<file path="config.mk">
export PLATFORM = ihp-sg13g2
export DESIGN_NAME = uart_receiver
export DESIGN_NICKNAME = d
export VERILOG_FILES = /design/src/rtl/uart_receiver.sv
export SDC_FILE = /design/constraint.sdc
export NUM_CORES = 1
export LEC_CHECK = 0
export BUFFER_PORTS_ARGS = -buffer_cell sg13g2_buf_2
export CORE_UTILIZATION = 50
export DETAILED_ROUTE_END_ITERATION = 7
export GPL_TIMING_DRIVEN = 0
export PLACE_DENSITY = 0.7
export SYNTH_ARGS = -nofsm -noshare
export SYNTH_HDL_FRONTEND = slang
export SYNTH_SLANG_ARGS = --single-unit
</file>
<file path="constraint.sdc">
create_clock -name clk -period 1.3 [get_ports clk]
set_input_delay 0.13 -clock clk [delete_from_list [all_inputs] [get_ports clk]]
set_output_delay 0.13 -clock clk [all_outputs]
set_load 0.1 [all_outputs]
</file>
<file path="src/rtl/uart_receiver.sv">
// rtl/uart_receiver.sv - 8N1 UART receiver with framing-error and line-break recovery.
// Optional even-parity (8E1) frame support is enabled with the UART_RX_PARITY_EN macro.
module uart_receiver #(
  parameter int CLK_FREQ = 100000000,
  parameter int BAUD     = 9600
) (
  input  logic       clk,
  input  logic       reset,
  input  logic       rxd,
  output logic [7:0] data,
  output logic       valid,
  output logic       frame_err,
  output logic       parity_err,
  output logic       busy
);

  localparam int CLKS_PER_BIT = CLK_FREQ / BAUD;
  localparam int HALF_BIT     = CLKS_PER_BIT / 2;
  localparam int CNT_W        = $clog2(CLKS_PER_BIT);
  localparam logic [CNT_W-1:0] CNT_LAST = CNT_W'(CLKS_PER_BIT - 1);
  localparam logic [CNT_W-1:0] CNT_HALF = CNT_W'(HALF_BIT - 1);

  typedef enum logic [2:0] {
    IDLE   = 3'd0,
    START  = 3'd1,
    DATA   = 3'd2,
    PARITY = 3'd3,
    STOP   = 3'd4,
    BREAK  = 3'd5
  } state_t;

  state_t           state_q, state_d;
  logic [CNT_W-1:0] cnt_q, cnt_d;
  logic [2:0]       idx_q, idx_d;
  logic [7:0]       shift_q, shift_d;
  logic [7:0]       data_q, data_d;
  logic             valid_q, valid_d;
  logic             frame_err_q, frame_err_d;
  logic             sync1_q, sync2_q;
  logic             rxd_s;

  assign rxd_s = sync2_q;

`ifdef UART_RX_PARITY_EN
  logic par_bad_q, par_bad_d;
  logic parity_err_q, parity_err_d;
  assign parity_err = parity_err_q;
`else
  assign parity_err = 1'b0;
`endif

  always_comb begin
    state_d     = state_q;
    cnt_d       = cnt_q;
    idx_d       = idx_q;
    shift_d     = shift_q;
    data_d      = data_q;
    valid_d     = 1'b0;
    frame_err_d = 1'b0;
`ifdef UART_RX_PARITY_EN
    par_bad_d    = par_bad_q;
    parity_err_d = 1'b0;
`endif
    case (state_q)
      IDLE: begin
        if (!rxd_s) begin
          state_d = START;
          cnt_d   = '0;
        end
      end
      START: begin
        // A start bit that is already high again at mid-bit is treated as noise.
        if (cnt_q == CNT_HALF) begin
          cnt_d   = '0;
          idx_d   = 3'd0;
          state_d = rxd_s ? IDLE : DATA;
        end else begin
          cnt_d = cnt_q + 1'b1;
        end
      end
      DATA: begin
        if (cnt_q == CNT_LAST) begin
          cnt_d   = '0;
          shift_d = {rxd_s, shift_q[7:1]};
          if (idx_q == 3'd7) begin
`ifdef UART_RX_PARITY_EN
            state_d = PARITY;
`else
            state_d = STOP;
`endif
          end else begin
            idx_d = idx_q + 3'd1;
          end
        end else begin
          cnt_d = cnt_q + 1'b1;
        end
      end
`ifdef UART_RX_PARITY_EN
      PARITY: begin
        if (cnt_q == CNT_LAST) begin
          cnt_d     = '0;
          par_bad_d = (rxd_s != ^shift_q);
          state_d   = STOP;
        end else begin
          cnt_d = cnt_q + 1'b1;
        end
      end
`endif
      STOP: begin
        // Returning to IDLE at mid-stop leaves half a bit to catch a back-to-back start.
        if (cnt_q == CNT_LAST) begin
          cnt_d = '0;
          if (!rxd_s) begin
            frame_err_d = 1'b1;
            state_d     = BREAK;
          end else begin
            state_d = IDLE;
`ifdef UART_RX_PARITY_EN
            if (par_bad_q) begin
              parity_err_d = 1'b1;
            end else begin
              valid_d = 1'b1;
              data_d  = shift_q;
            end
`else
            valid_d = 1'b1;
            data_d  = shift_q;
`endif
          end
        end else begin
          cnt_d = cnt_q + 1'b1;
        end
      end
      BREAK: begin
        if (rxd_s) begin
          state_d = IDLE;
        end
      end
      default: state_d = IDLE;
    endcase
  end

  always_ff @(posedge clk) begin
    if (reset) begin
      state_q     <= IDLE;
      cnt_q       <= '0;
      idx_q       <= 3'd0;
      shift_q     <= 8'h00;
      data_q      <= 8'h00;
      valid_q     <= 1'b0;
      frame_err_q <= 1'b0;
      sync1_q     <= 1'b1;
      sync2_q     <= 1'b1;
`ifdef UART_RX_PARITY_EN
      par_bad_q    <= 1'b0;
      parity_err_q <= 1'b0;
`endif
    end else begin
      state_q     <= state_d;
      cnt_q       <= cnt_d;
      idx_q       <= idx_d;
      shift_q     <= shift_d;
      data_q      <= data_d;
      valid_q     <= valid_d;
      frame_err_q <= frame_err_d;
      sync1_q     <= rxd;
      sync2_q     <= sync1_q;
`ifdef UART_RX_PARITY_EN
      par_bad_q    <= par_bad_d;
      parity_err_q <= parity_err_d;
`endif
    end
  end

  assign data      = data_q;
  assign valid     = valid_q;
  assign frame_err = frame_err_q;
  assign busy      = (state_q != IDLE);

endmodule

</file>
# After elaboration in Yosys (flattened, before gate mapping)
# Index checks and enable logic that the tools add are counted.
[totals]
regBits = 40
inputBits = 3
output_inout_bits = 12
wordCells = 57
[classes]
addsub = 2
n_eq_ne = 14
n_mux = 19
n_bitwise = 2
n_reduce_logical = 11
[ops]
columns = ["operator", "count"]
rows = [
  ["$mux W14", 3],
  ["$pmux W14 S3", 1],
  ["$mux W3", 10],
  ["$pmux W3 S5", 1],
  ["$add A14 B1 Y14 const B", 1],
  ["$eq A14 B13 Y1 const B", 1],
  ["$eq A14 B14 Y1 const B", 1],
  ["$ne A2 B2 Y1 const B", 7],
  ["$eq A3 B3 Y1 const B", 3],
  ["$pmux W3 S2", 1],
  ["$reduce_and A6 Y1", 1],
  ["$reduce_bool A3 Y1", 2],
  ["$reduce_and A2 Y1", 2],
  ["$reduce_and A4 Y1", 1],
  ["$add A3 B1 Y3 const B", 1],
  ["$eq A3 B1 Y1 const B", 1],
  ["$eq A3 B2 Y1 const B", 1],
  ["$logic_not A3 Y1", 1],
  ["$reduce_and A3 Y1", 1],
  ["$reduce_or A3 Y1", 1],
  ["$mux W1", 2],
  ["$mux W2", 1],
  ["$not A1 Y1", 2],
  ["$reduce_bool A2 Y1", 1],
  ["$reduce_or A2 Y1", 1],
]

# Logic depth before layout (Yosys ltp)
# Gate-level depths: netlist (run 1).
[logic_depth]
depth_word = 4
mapped_depth = 7
depth_no_buf = 5

# Worst setup path after synthesis (run 1)
# Ideal clock, no wire load.
[synth_timing]
path_kind = "register -> register"
from = "register cnt_q[1]"
to = "register state_q[0]"
setup_time_ps = 122
arrival_time_ps = 1164
required_time_ps = 1178
slack_ps = 15
path_stages_with_launch = 6
path_buffers = 0
synth_period_minus_slack_ps = 1285
path_cell_list = "dfrbpq_1 -> nand4_1 -> nor4_2 -> nand2_2 -> a221oi_1 -> mux2_1"
[synth_via]
elab_chain_cells = 3
elab_cells_between_ends = 6
cone_classes = "5 x eq/ne; 1 x reduce/logical"
[synth_lines]
columns = ["element", "line", "source"]
rows = [
  ["start, declared", "33", "logic [CNT_W-1:0] cnt_q, cnt_d;"],
  ["start signal, assigned", "160", "cnt_q <= cnt_d;"],
  ["$eq A14 B14 Y1 or $eq A14 B13 Y1 (tied branches)", "82, 111, 73", ""],
  ["$ne A2 B2 Y1 (no source line)", "-", ""],
  ["$reduce_and A6 Y1 (no source line) (*)", "-", ""],
  ["end signal, assigned", "159", "state_q <= state_d;"],
  ["end, declared", "32", "state_t state_q, state_d;"],
]
# Mark *: on every way between the ends. The rest lies on a longest branch, timed or not.
# A chain may end at the register's enable or synchronous reset.

# Final worst setup path (run 1)
[layout_timing]
from = "register cnt_q[0]"
to = "register shift_q[1]"
[layout_via]
elab_chain_cells = 2
[layout_lines]
columns = ["element", "line", "source"]
rows = [
  ["$eq A14 B14 Y1", "82", "if (cnt_q == CNT_LAST) begin"],
  ["$reduce_and A2 Y1 (no source line)", "-", ""],
  ["end signal, assigned", "162", "shift_q <= shift_d;"],
  ["end, declared", "35", "logic [7:0] shift_q, shift_d;"],
]
# No other way between the ends.

==> metrics.yaml, run 1 <==
routing:
  wl_per_cell_um: 20.3
  wl_metal2_um: 3590
  vias: 1813
  metal4WireLength_um: 95
  routed_via_density: 5.60
  totalWireLength_um: 6590
  first_pass_iters: 5
  drt_iter0_markers: 116
  drc: 0
  postRouteAntennaNets: 0
  metal3_wirelength_um: 2890
cells_and_area:
  final_net_count: 329
  fill_cells: 404
  syn_to_final_growth_pct: 26.0
  num_antenna_cells: 0
  drive_above_1_share_pct: 20.1
  finish.instance_area_sq_mm: 0.00494
timing:
  worstMarginPinSlew_ps: 217
  whs_ps: 74.8
  fin_skew_ps: 5.53
  setup_violations: 4
  period_share_pct: 101
  slew_violations: 0
  rsz0062_at_grt: "yes"
  slew_headroom_pct: 91.3
  drv_fanout: 0
  fin_crit_ps: 1310
  worst_slack_ps: -9.04
  final-hold-violation-count: 0
  clock.fmax_ghz: 0.764
critical_path:
  cpMostUsedCell: "buf_2"
  critPathLaunchType: "register"
  critPathTopFamily: "buffers and inverters"
  cpPeakStageDelay_ps: 190
  crit_arrival_ps: 1420
  cp_cell_sequence: "nand4_1 > buf_2 > nor4_2 > buf_2 > buf_1 > nand3_1 > buf_2 > buf_8 > mux2_1 > and2_1"
  r2r_slack_ps: -9
  cp-end-kind: "register"
  reg2reg_from: "cnt_q[0]"
  path_max_fanout: 8
  crit_buf_inv: 5
  path_class: "reg -> reg"
  r2r_cells: 10
  critPathRequiredTime_ps: 1410
  cp_slowest_cell: "dfrbpq_2"
  timing.rr.end: "shift_q[1]"
floorplanning:
  initial_utilization_pct: 51.1
  die_h_um: 124
  core_area_sq_mm: 0.00768
  row_count: 23
  dieArea_sq_mm: 0.0153
  num_tap_cells: 0
  die_x_um: 124
  boundaryPins: 15
clock_network:
  cts_tree: "built"
  clk_pin_slew_ps: 40
  insertion_delay_ps: 230
  cts_made_buffers: 9
  cts_root_buf: "buf_4"
  clk_path_buf_depth: 2
  hold_buffers: 0
  cts.sinks: 40
  htree_num_levels: 3
synth:
  synth_area_sq_mm: 0.00392
  synthSimpleGateAreaFrac_pct: 27.3
  netlist_instances: 229
  synth_cell_type_count: 28
  ys_seq_area_share_pct: 49.9
  ys_ff_latch: 40
  postSynthAreaPerCell_sq_um: 17.1
  synthMuxAreaShare_pct: 10.2
  synth_commonest_cells: "40 x dfrbpq_1, 22 x and2_1, 22 x mux2_1, 14 x nor3_1, 13 x nor2_1"
  yosysWarnings: 1
  yosys.area.top_type: "dfrbpq_1"
  yosysMostFrequentCell: "dfrbpq_1"
  synth-xor-area-share_pct: 4.07
  synthTopCellsByArea: "dfrbpq_1 50%, mux2_1 10%, and2_1 5.1%"
  synth_comb_area_leader: "simple AND/OR/NAND/NOR gates"
  synth_top_area_share_pct: 49.9
  ys.flop_type: "dfrbpq_1"
  synth_compound_area_share_pct: 4.02
min_path:
  hold_end: "sync1_q"
  hold_depth: 2
  hold_start: "rxd"
  min_path_type: "in -> reg"
pwr:
  power_density_mw_per_mm2: 517
  peakVddDrop_uv: 3870
  static-leakage-power_nw: 190
  p_total_mw: 2.56
global_route:
  grt_overflow: 0
  grt_pass1_wl_um: 10900
  grt_pass1_vias: 1803
  grt_max_degree: 9
  antenna_found_initial: 0
  grtUsageTotal_pct: 6.24
flow_run:
  drv_cap: 0
status:
  status: "complete, but fails checks"
  violations: "setup timing"
place:
  post_dp_cell_area_sq_mm: 0.00441
  dp_hpwl_um: 4500
  gp_congestion: 0.462
  io_buffers: 13
## metal layers
metal   up-vias  share of wire, %  global-route usage, %
Metal1      980                 -                      -
Metal4        2               1.4                      0
Metal3       30                44                   9.54
Metal5        -              0.11                      0
Metal2      801                54                   16.3
## area by class of cell
class | count | area (sq um) | share of cell area (%)
clock buffers | 9 | 131 | 2.64
plain buffers | 11 | 99.8 | 2.02
flip-flops and latches | 40 | 1980 | 40.0
tie cells | 41 | 298 | 6.02
multi-input cells | 163 | 1910 | 38.6
inverters | 11 | 59.9 | 1.21
repair buffers | 49 | 472 | 9.54
## state kept, by name, indices dropped and copies added, names as in the netlist
signal / count
state_q: 3
shift_q: 8
frame_err: 1
valid: 1
sync1_q: 1
data: 8
idx_q: 3
rxd_s: 1
cnt_q: 14
## how the worst max path moves through the flow
stage / end / slack [ps] / from / cells past startpoint
6_report: shift_q[1] / -9 / cnt_q[0] / 10
5_1_grt: data[0] / -100 / cnt_q[0] / 9
4_1_cts: state_q[2] / -3 / cnt_q[0] / 8
3_5_place_dp: data[0] / -340 / cnt_q[3] / 7
3_3_place_gp: state_q[2] / -270 / cnt_q[3] / 5
2_1_floorplan: state_q[0] / 10 / cnt_q[1] / 5
## metrics by stage
| stage | util [%] | setup WS (ps) | setup TNS [ps] | cells |
|---|---|---|---|---|
| global placement | 56.3 | -275 | -3640 | 281 |
| floorplan | - | 14.5 | 0 | 268 |
| CTS | 62.0 | -2.70 | -2.92 | 315 |
| finish | 64.4 | -9.04 | -15.4 | 324 |
| detailed placement | 57.4 | -345 | -8090 | 292 |
| global route | 64.4 | -103 | -1720 | 324 |
## where the power goes
part / internal (mW) / switching [mW] / total [mW]
clock network: 0.253 / 0.263 / 0.516
registers: 1.70 / 0.0125 / 1.71
logic: 0.135 / 0.193 / 0.328
## timing repair
| item | CTS | global route |
|---|---|---|
| resized for setup | 22 | 20 |
| setup endpoints to repair | 34 | 35 |
| setup buffers | 14 | 11 |
| gates cloned | 0 | 0 |
| pin swaps | 6 | 8 |
## cell usage in the layout, fill, tap and decap left out, drive strengths merged, types with 11 or more instances in the layout
master,synthesis,routed
and2,22,22
buf,13,69
dfrbpq,40,40
inv,11,11
mux2,22,22
nand2,11,11
nor2,13,13
nor3,14,14
nor4,14,14
tiehi,1,40
## kinds of logic after synthesis
group / Yosys count
AO/OA/AOI/OAI: 16
other: 2
XOR/XNOR: 11
multiplexers: 22
buffers and inverters: 24
AND/OR/NAND/NOR: 114
flip-flops: 40
Power figures use the tool's default switching activity.
==> inputs of run 2 (changes only) <==
BUFFER_PORTS_ARGS = not set   (was -buffer_cell sg13g2_buf_2)
DONT_BUFFER_PORTS = 1   (was not set)
PLACE_DENSITY = 0.67   (was 0.7)
SETUP_SLACK_MARGIN = 0.5   (was not set)
==> run 2 against run 1 <==
The flow still finishes with violations (setup timing). Core utilization increased by 5.8 points. Power increased by 8.4%. Clock skew increased by 3.3 ps. Maximum frequency decreased by 0.82%. Sequential power about the same. Critical path depth decreased by 2. Clock power increased by 17%. First-iteration DRC count increased by 6.9%. Routed wire length increased by 7.9%. Setup slack got worse by 11 ps. Largest power group unchanged.
==> metrics.yaml, run 2 (synthesized netlist as in run 1, its figures left out) <==
min_path:
  min_path_type: "in -> reg"  # unchanged
status:
  violations: "setup timing"  # unchanged
  status: "complete, but fails checks"  # unchanged
routing:
  wl_metal2_um: 3860  # was 3590 um
  drc: 0  # unchanged
  first_pass_iters: 4  # was 5
  metal4WireLength_um: 259  # was 95 um
  metal3_wirelength_um: 2990  # was 2890 um
  totalWireLength_um: 7110  # was 6590 um
  drt_iter0_markers: 124  # was 116
  routed_via_density: 5.44  # was 5.60
  postRouteAntennaNets: 0  # unchanged
  wl_per_cell_um: 20.9  # was 20.3 um
  vias: 1851  # was 1813
timing:
  fin_crit_ps: 1320  # was 1310 ps
  drv_fanout: 0  # unchanged
  period_share_pct: 102  # was 101%
  setup_violations: 3  # was 4
  slew_violations: 0  # unchanged
  fin_skew_ps: 8.83  # was 5.53 ps
  slew_headroom_pct: 89.6  # was 91.3%
  clock.fmax_ghz: 0.758  # was 0.764 GHz
  worst_slack_ps: -19.9  # was -9.04 ps
  final-hold-violation-count: 0  # unchanged
  whs_ps: 88.9  # was 74.8 ps
  worstMarginPinSlew_ps: 261  # was 217 ps
  rsz0062_at_grt: "yes"  # unchanged
floorplanning:
  row_count: 23  # unchanged
  dieArea_sq_mm: 0.0153  # unchanged
  die_h_um: 124  # unchanged
  initial_utilization_pct: 51.1  # unchanged
  core_area_sq_mm: 0.00768  # unchanged
  die_x_um: 124  # unchanged
  boundaryPins: 15  # unchanged
  num_tap_cells: 0  # unchanged
place:
  dp_hpwl_um: 4600  # was 4500 um
  gp_congestion: 0.459  # was 0.462
  io_buffers: 0  # was 13
  dp_slack_ps: -310  # was -345 ps
clock_network:
  cts_root_buf: "buf_4"  # unchanged
  htree_num_levels: 3  # unchanged
  cts_tree: "built"  # unchanged
  clk_path_buf_depth: 2  # unchanged
  clk_pin_slew_ps: 50  # was 40 ps
  cts.sinks: 40  # unchanged
  cts_made_buffers: 9  # unchanged
  insertion_delay_ps: 230  # about the same
cells_and_area:
  layout_common_cells: "48 x buf_1, 40 x tiehi, 23 x dfrbpq_2, 21 x mux2_1, 21 x and2_1"  # was 40 x tiehi, 31 x buf_1, 31 x dfrbpq_1, 22 x and2_1, 22 x buf_2
  drive_above_1_share_pct: 27.4  # was 20.1%
  layout_commonest_cell: "buf_1"  # was tiehi
  largest_reg_flops: 14  # unchanged
  post-route-util_pct: 70.2  # was 64.4%
  syn_to_final_growth_pct: 37.4  # was 26.0%
  regMostFlops: "cnt_q"  # unchanged
  final_net_count: 338  # was 329
  num_antenna_cells: 0  # unchanged
pwr:
  peakVddDrop_uv: 4780  # was 3870 uV
  switching_share_pct: 19.5  # was 18.3%
  power_frac_seq_pct: 61.9  # was 67.0%
  combPwrFrac_pct: 16.3  # was 12.8%
  power_density_mw_per_mm2: 514  # was 517 mW/mm^2
  static-leakage-power_nw: 175  # was 190 nW
  internal_power_mw: 2.23  # was 2.09 mW
  clkPwrFrac_pct: 21.9  # was 20.2%
  p_sw_mw: 0.541  # was 0.468 mW
global_route:
  grt_pass1_vias: 1856  # was 1803
  grt_pass1_wl_um: 11300  # was 10900 um
  antenna_found_initial: 0  # unchanged
  grt_max_degree: 9  # unchanged
  grt_overflow: 0  # unchanged
  grtUsageTotal_pct: 6.46  # was 6.24%
critical_path:
  crit_arrival_ps: 1430  # was 1420 ps
  critPathLaunchType: "register"  # unchanged
  critPathRequiredTime_ps: 1410  # about the same
  cp-end-kind: "register"  # unchanged
  path_max_fanout: 4  # was 8
  path_class: "reg -> reg"  # unchanged
flow_run:
  drv_cap: 0  # unchanged
[run 2: changes by cell type in the layout (fill, tap and decap cells not counted), sizes merged]
| cell | delta |
|---|---|
| buf | +15 |
| dlygate4sd3 | +1 |
[run 2: routing by layer]
metal,global-route usage [%],part of all wire [%],up-vias
Metal5,0,0,-
Metal2,16.6,54,808
Metal4,0,3.6,0
Metal3,10.1,42,44
Metal1,-,-,999
[run 2: worst max-delay path, stage by stage (launching register included)]
cell and delay [ps]:
dfrbpq_2 190, nand4_1 120, buf_4 110, nor4_2 160, buf_2 140, nand2_2 50, a221oi_1 140, buf_2 140
mux2_1 160
[run 2: per-stage QoR]
step	instance area (sq um)	instances	TNS, ps	total power [mW]
finish	5390	340	-50.0	2.77
global route	5390	340	-1570	2.87
CTS	5150	324	-80.6	2.73
detailed placement	4390	279	-6790	2.00
global placement	4310	268	-1490	1.99
floorplan	4310	268	0	1.95
[run 2: area by class of cell]
class | instances | area [sq um]
inverters | 11 | 65.3
plain buffers | 13 | 161
clock buffers | 16 | 181
multi-input cells | 163 | 2010
tie cells | 41 | 298
flip-flops and latches | 40 | 2000
repair buffers | 56 | 671
fillers | 359 | 2290
[run 2: repair_timing]
| action | in CTS | in global routing |
|---|---|---|
| hold buffers | 0 | 1 |
| gates resized for setup | 56 | 18 |
| setup buffers | 29 | 15 |
| pin swaps | 27 | 14 |
| setup endpoints to repair | 49 | 39 |
| hold endpoints to repair | 0 | 1 |
[run 2: power groups by stage]
stage                     Combinational, mW  Clock (mW)  Sequential [mW]
after global placement                0.252           0             1.74
after CTS                             0.401       0.621             1.71
final                                 0.451       0.606             1.72
after global routing                  0.484       0.672             1.72
after floorplan                       0.213           0             1.73
after detailed placement              0.261           0             1.74
[run 2: worst paths after layout]
| kind | start | endpoint | slack (ps) | cells past startpoint |
|---|---|---|---|---|
| setup / recovery | cnt_q[1] | state_q[0] | -20 | 8 |
| hold / removal | reset | cnt_q[4] | 90 | 2 |
| setup reg to reg | cnt_q[1] | state_q[0] | -20 | 8 |
| hold reg to reg | sync1_q | rxd_s | 300 | 1 |
==> inputs of run 3 (changes only) <==
SKIP_LAST_GASP = 1   (was not set)
==> run 3 against run 2 <==
The run still ends with setup timing unresolved. Register-to-register slack is essentially flat. Non-clock buffer count is the same. Routed wire length shrank 0.82%. Hold slack gained 5.8 ps. Sequential cell count is the same. Clock skew shrank 1.2 ps. Clock power is essentially flat. Setup slack gained 5.2 ps. Sequential power is essentially flat. Combinational power shrank 2%. Count of clock-buffer cells in the layout is the same. Critical endpoint unchanged. Largest cell class unchanged. Highest routed layer unchanged.
==> metrics.yaml, run 3 (synthesized netlist as in run 1, its figures left out) <==
critical_path:
  crit_arrival_ps: 1420  # was 1430 ps
  cpMostUsedCell: "buf_2"  # unchanged
  cpPeakStageDelay_ps: 190  # about the same
  cp-end-kind: "register"  # unchanged
  path_max_fanout: 4  # unchanged
  path_class: "reg -> reg"  # unchanged
  cp_cell_sequence: "nand4_1 > buf_4 > nor4_2 > buf_2 > nand2_2 > a221oi_1 > buf_2 > mux2_1"  # unchanged
  cp_slowest_cell: "dfrbpq_2"  # unchanged
  critPathRequiredTime_ps: 1410  # about the same
  cp-startpoint: "cnt_q[1]"  # unchanged
  critPathLaunchType: "register"  # unchanged
  reg2reg_from: "cnt_q[1]"  # unchanged
floorplanning:
  die_x_um: 124  # unchanged
  num_tap_cells: 0  # unchanged
  boundaryPins: 15  # unchanged
  initial_utilization_pct: 51.1  # unchanged
  row_count: 23  # unchanged
  die_h_um: 124  # unchanged
  dieArea_sq_mm: 0.0153  # unchanged
  core_area_sq_mm: 0.00768  # unchanged
clock_network:
  cts.sinks: 40  # unchanged
  cts_tree: "built"  # unchanged
  cts_made_buffers: 9  # unchanged
  clk_path_buf_depth: 2  # unchanged
  clk_pin_slew_ps: 50  # about the same
  htree_num_levels: 3  # unchanged
  insertion_delay_ps: 220  # was 230 ps
  cts_root_buf: "buf_4"  # unchanged
pwr:
  static-leakage-power_nw: 176  # was 175 nW
  power_density_mw_per_mm2: 513  # was 514 mW/mm^2
  peakVddDrop_uv: 4760  # was 4780 uV
cells_and_area:
  final_net_count: 338  # unchanged
  fill_cells: 358  # was 359
  regMostFlops: "cnt_q"  # unchanged
  largest_reg_flops: 14  # unchanged
  num_antenna_cells: 0  # unchanged
  finish.instance_area_sq_mm: 0.00538  # was 0.00539 sq mm
  layout_common_cells: "50 x buf_1, 40 x tiehi, 23 x dfrbpq_2, 21 x mux2_1, 21 x and2_1"  # was 48 x buf_1, 40 x tiehi, 23 x dfrbpq_2, 21 x mux2_1, 21 x and2_1
  final_cells: 340  # unchanged
  drive_above_1_share_pct: 26.8  # was 27.4%
  layout_commonest_cell: "buf_1"  # unchanged
  syn_to_final_growth_pct: 37.1  # was 37.4%
timing:
  fin_skew_ps: 7.59  # was 8.83 ps
  fin_crit_ps: 1310  # was 1320 ps
  final-hold-violation-count: 0  # unchanged
  whs_ps: 94.7  # was 88.9 ps
  slew_violations: 0  # unchanged
  drv_fanout: 0  # unchanged
  clock.fmax_ghz: 0.761  # was 0.758 GHz
  period_share_pct: 101  # was 102%
  worst_slack_ps: -14.7  # was -19.9 ps
  rsz0062_at_grt: "yes"  # unchanged
  setup_violations: 3  # unchanged
  worstMarginPinSlew_ps: 266  # was 261 ps
  slew_headroom_pct: 89.4  # was 89.6%
routing:
  metal4WireLength_um: 180  # was 259 um
  totalWireLength_um: 7050  # was 7110 um
  wl_per_cell_um: 20.7  # was 20.9 um
  first_pass_iters: 4  # unchanged
  vias: 1833  # was 1851
  wl_metal2_um: 3900  # was 3860 um
  drc: 0  # unchanged
  metal3_wirelength_um: 2970  # was 2990 um
  postRouteAntennaNets: 0  # unchanged
  routed_via_density: 5.39  # was 5.44
  drt_iter0_markers: 148  # was 124
global_route:
  antenna_found_initial: 0  # unchanged
  grt_pass1_wl_um: 11300  # unchanged
  grtUsageTotal_pct: 6.46  # unchanged
  grt_pass1_vias: 1856  # unchanged
  grt.metal3_usage_pct: 10.1  # unchanged
  grt_use_metal2_pct: 16.6  # unchanged
  grt_busiest_layer: "Metal2"  # unchanged
  grt_overflow: 0  # unchanged
  metal4_usage_pct: 0  # unchanged
  grt_max_degree: 9  # unchanged
min_path:
  min_path_type: "in -> reg"  # unchanged
  hold_start: "reset"  # unchanged
place:
  post_dp_cell_area_sq_mm: 0.00439  # unchanged
  io_buffers: 0  # unchanged
  gp_congestion: 0.459  # unchanged
  placed_cells: 279  # unchanged
  dp_hpwl_um: 4600  # unchanged
flow_run:
  drv_cap: 0  # unchanged
status:
  violations: "setup timing"  # unchanged
  status: "complete, but fails checks"  # unchanged
[run 3: cell types whose count changed in the layout (fill, tap and decap cells not counted)]
| cell | delta |
|---|---|
| buf_1 | +2 |
| buf_2 | -2 |
| buf_4 | +1 |
| buf_8 | -1 |
[run 3: critical path, delay by kind of cell, from the launching register on]
family / cells / cell delay (ps)
mux: 1 / 160
compound gates: 1 / 140
simple gates: 3 / 330
flops: 1 / 190
buf+inv: 3 / 390
[run 3: report_power, final]
part,switching [mW],internal [mW]
registers,0.0129,1.70
logic,0.236,0.204
clock network,0.290,0.314
[run 3: final timing paths]
kind | cells after the start | to | slack [ps]
max | 8 | state_q[0] | -10
min | 2 | cnt_q[4] | 90
max reg2reg | 8 | state_q[0] | -10
min reg2reg | 1 | rxd_s | 300
[run 3: final cells by class]
type                    count  area, sq um  area share (%)
plain buffers              13          161            3.00
clock buffers              16          181            3.37
inverters                  11         65.3            1.21
multi-input cells         163         2010            37.4
flip-flops and latches     40         2000            37.2
tie cells                  41          298            5.53
repair buffers             56          659            12.2
[run 3: metal layers]
| layer | share of wire [%] | vias up |
|---|---|---|
| Metal5 | 0 | - |
| Metal1 | - | 1000 |
| Metal2 | 55 | 797 |
| Metal3 | 42 | 36 |
| Metal4 | 2.6 | 0 |
[run 3: stage by stage]
stage / util [%] / total power [mW] / setup slack (ps) / setup TNS (ps)
floorplan: - / 1.95 / 78.5 / 0
global placement: 56.2 / 1.99 / -216 / -1490
detailed placement: 57.2 / 2.00 / -310 / -6790
CTS: 67.1 / 2.73 / -29.2 / -80.6
global route: 70.1 / 2.86 / -105 / -1570
finish: 70.1 / 2.76 / -14.7 / -37.0
[run 3: timing repair]
action / in CTS / in global routing
endpoints found under the setup margin: 49 / 39
pin swaps: 27 / 14
setup buffers: 29 / 15
gates cloned: 0 / 0
resized for setup: 55 / 16
endpoints found under the hold margin: 0 / 1
hold buffers: 0 / 1
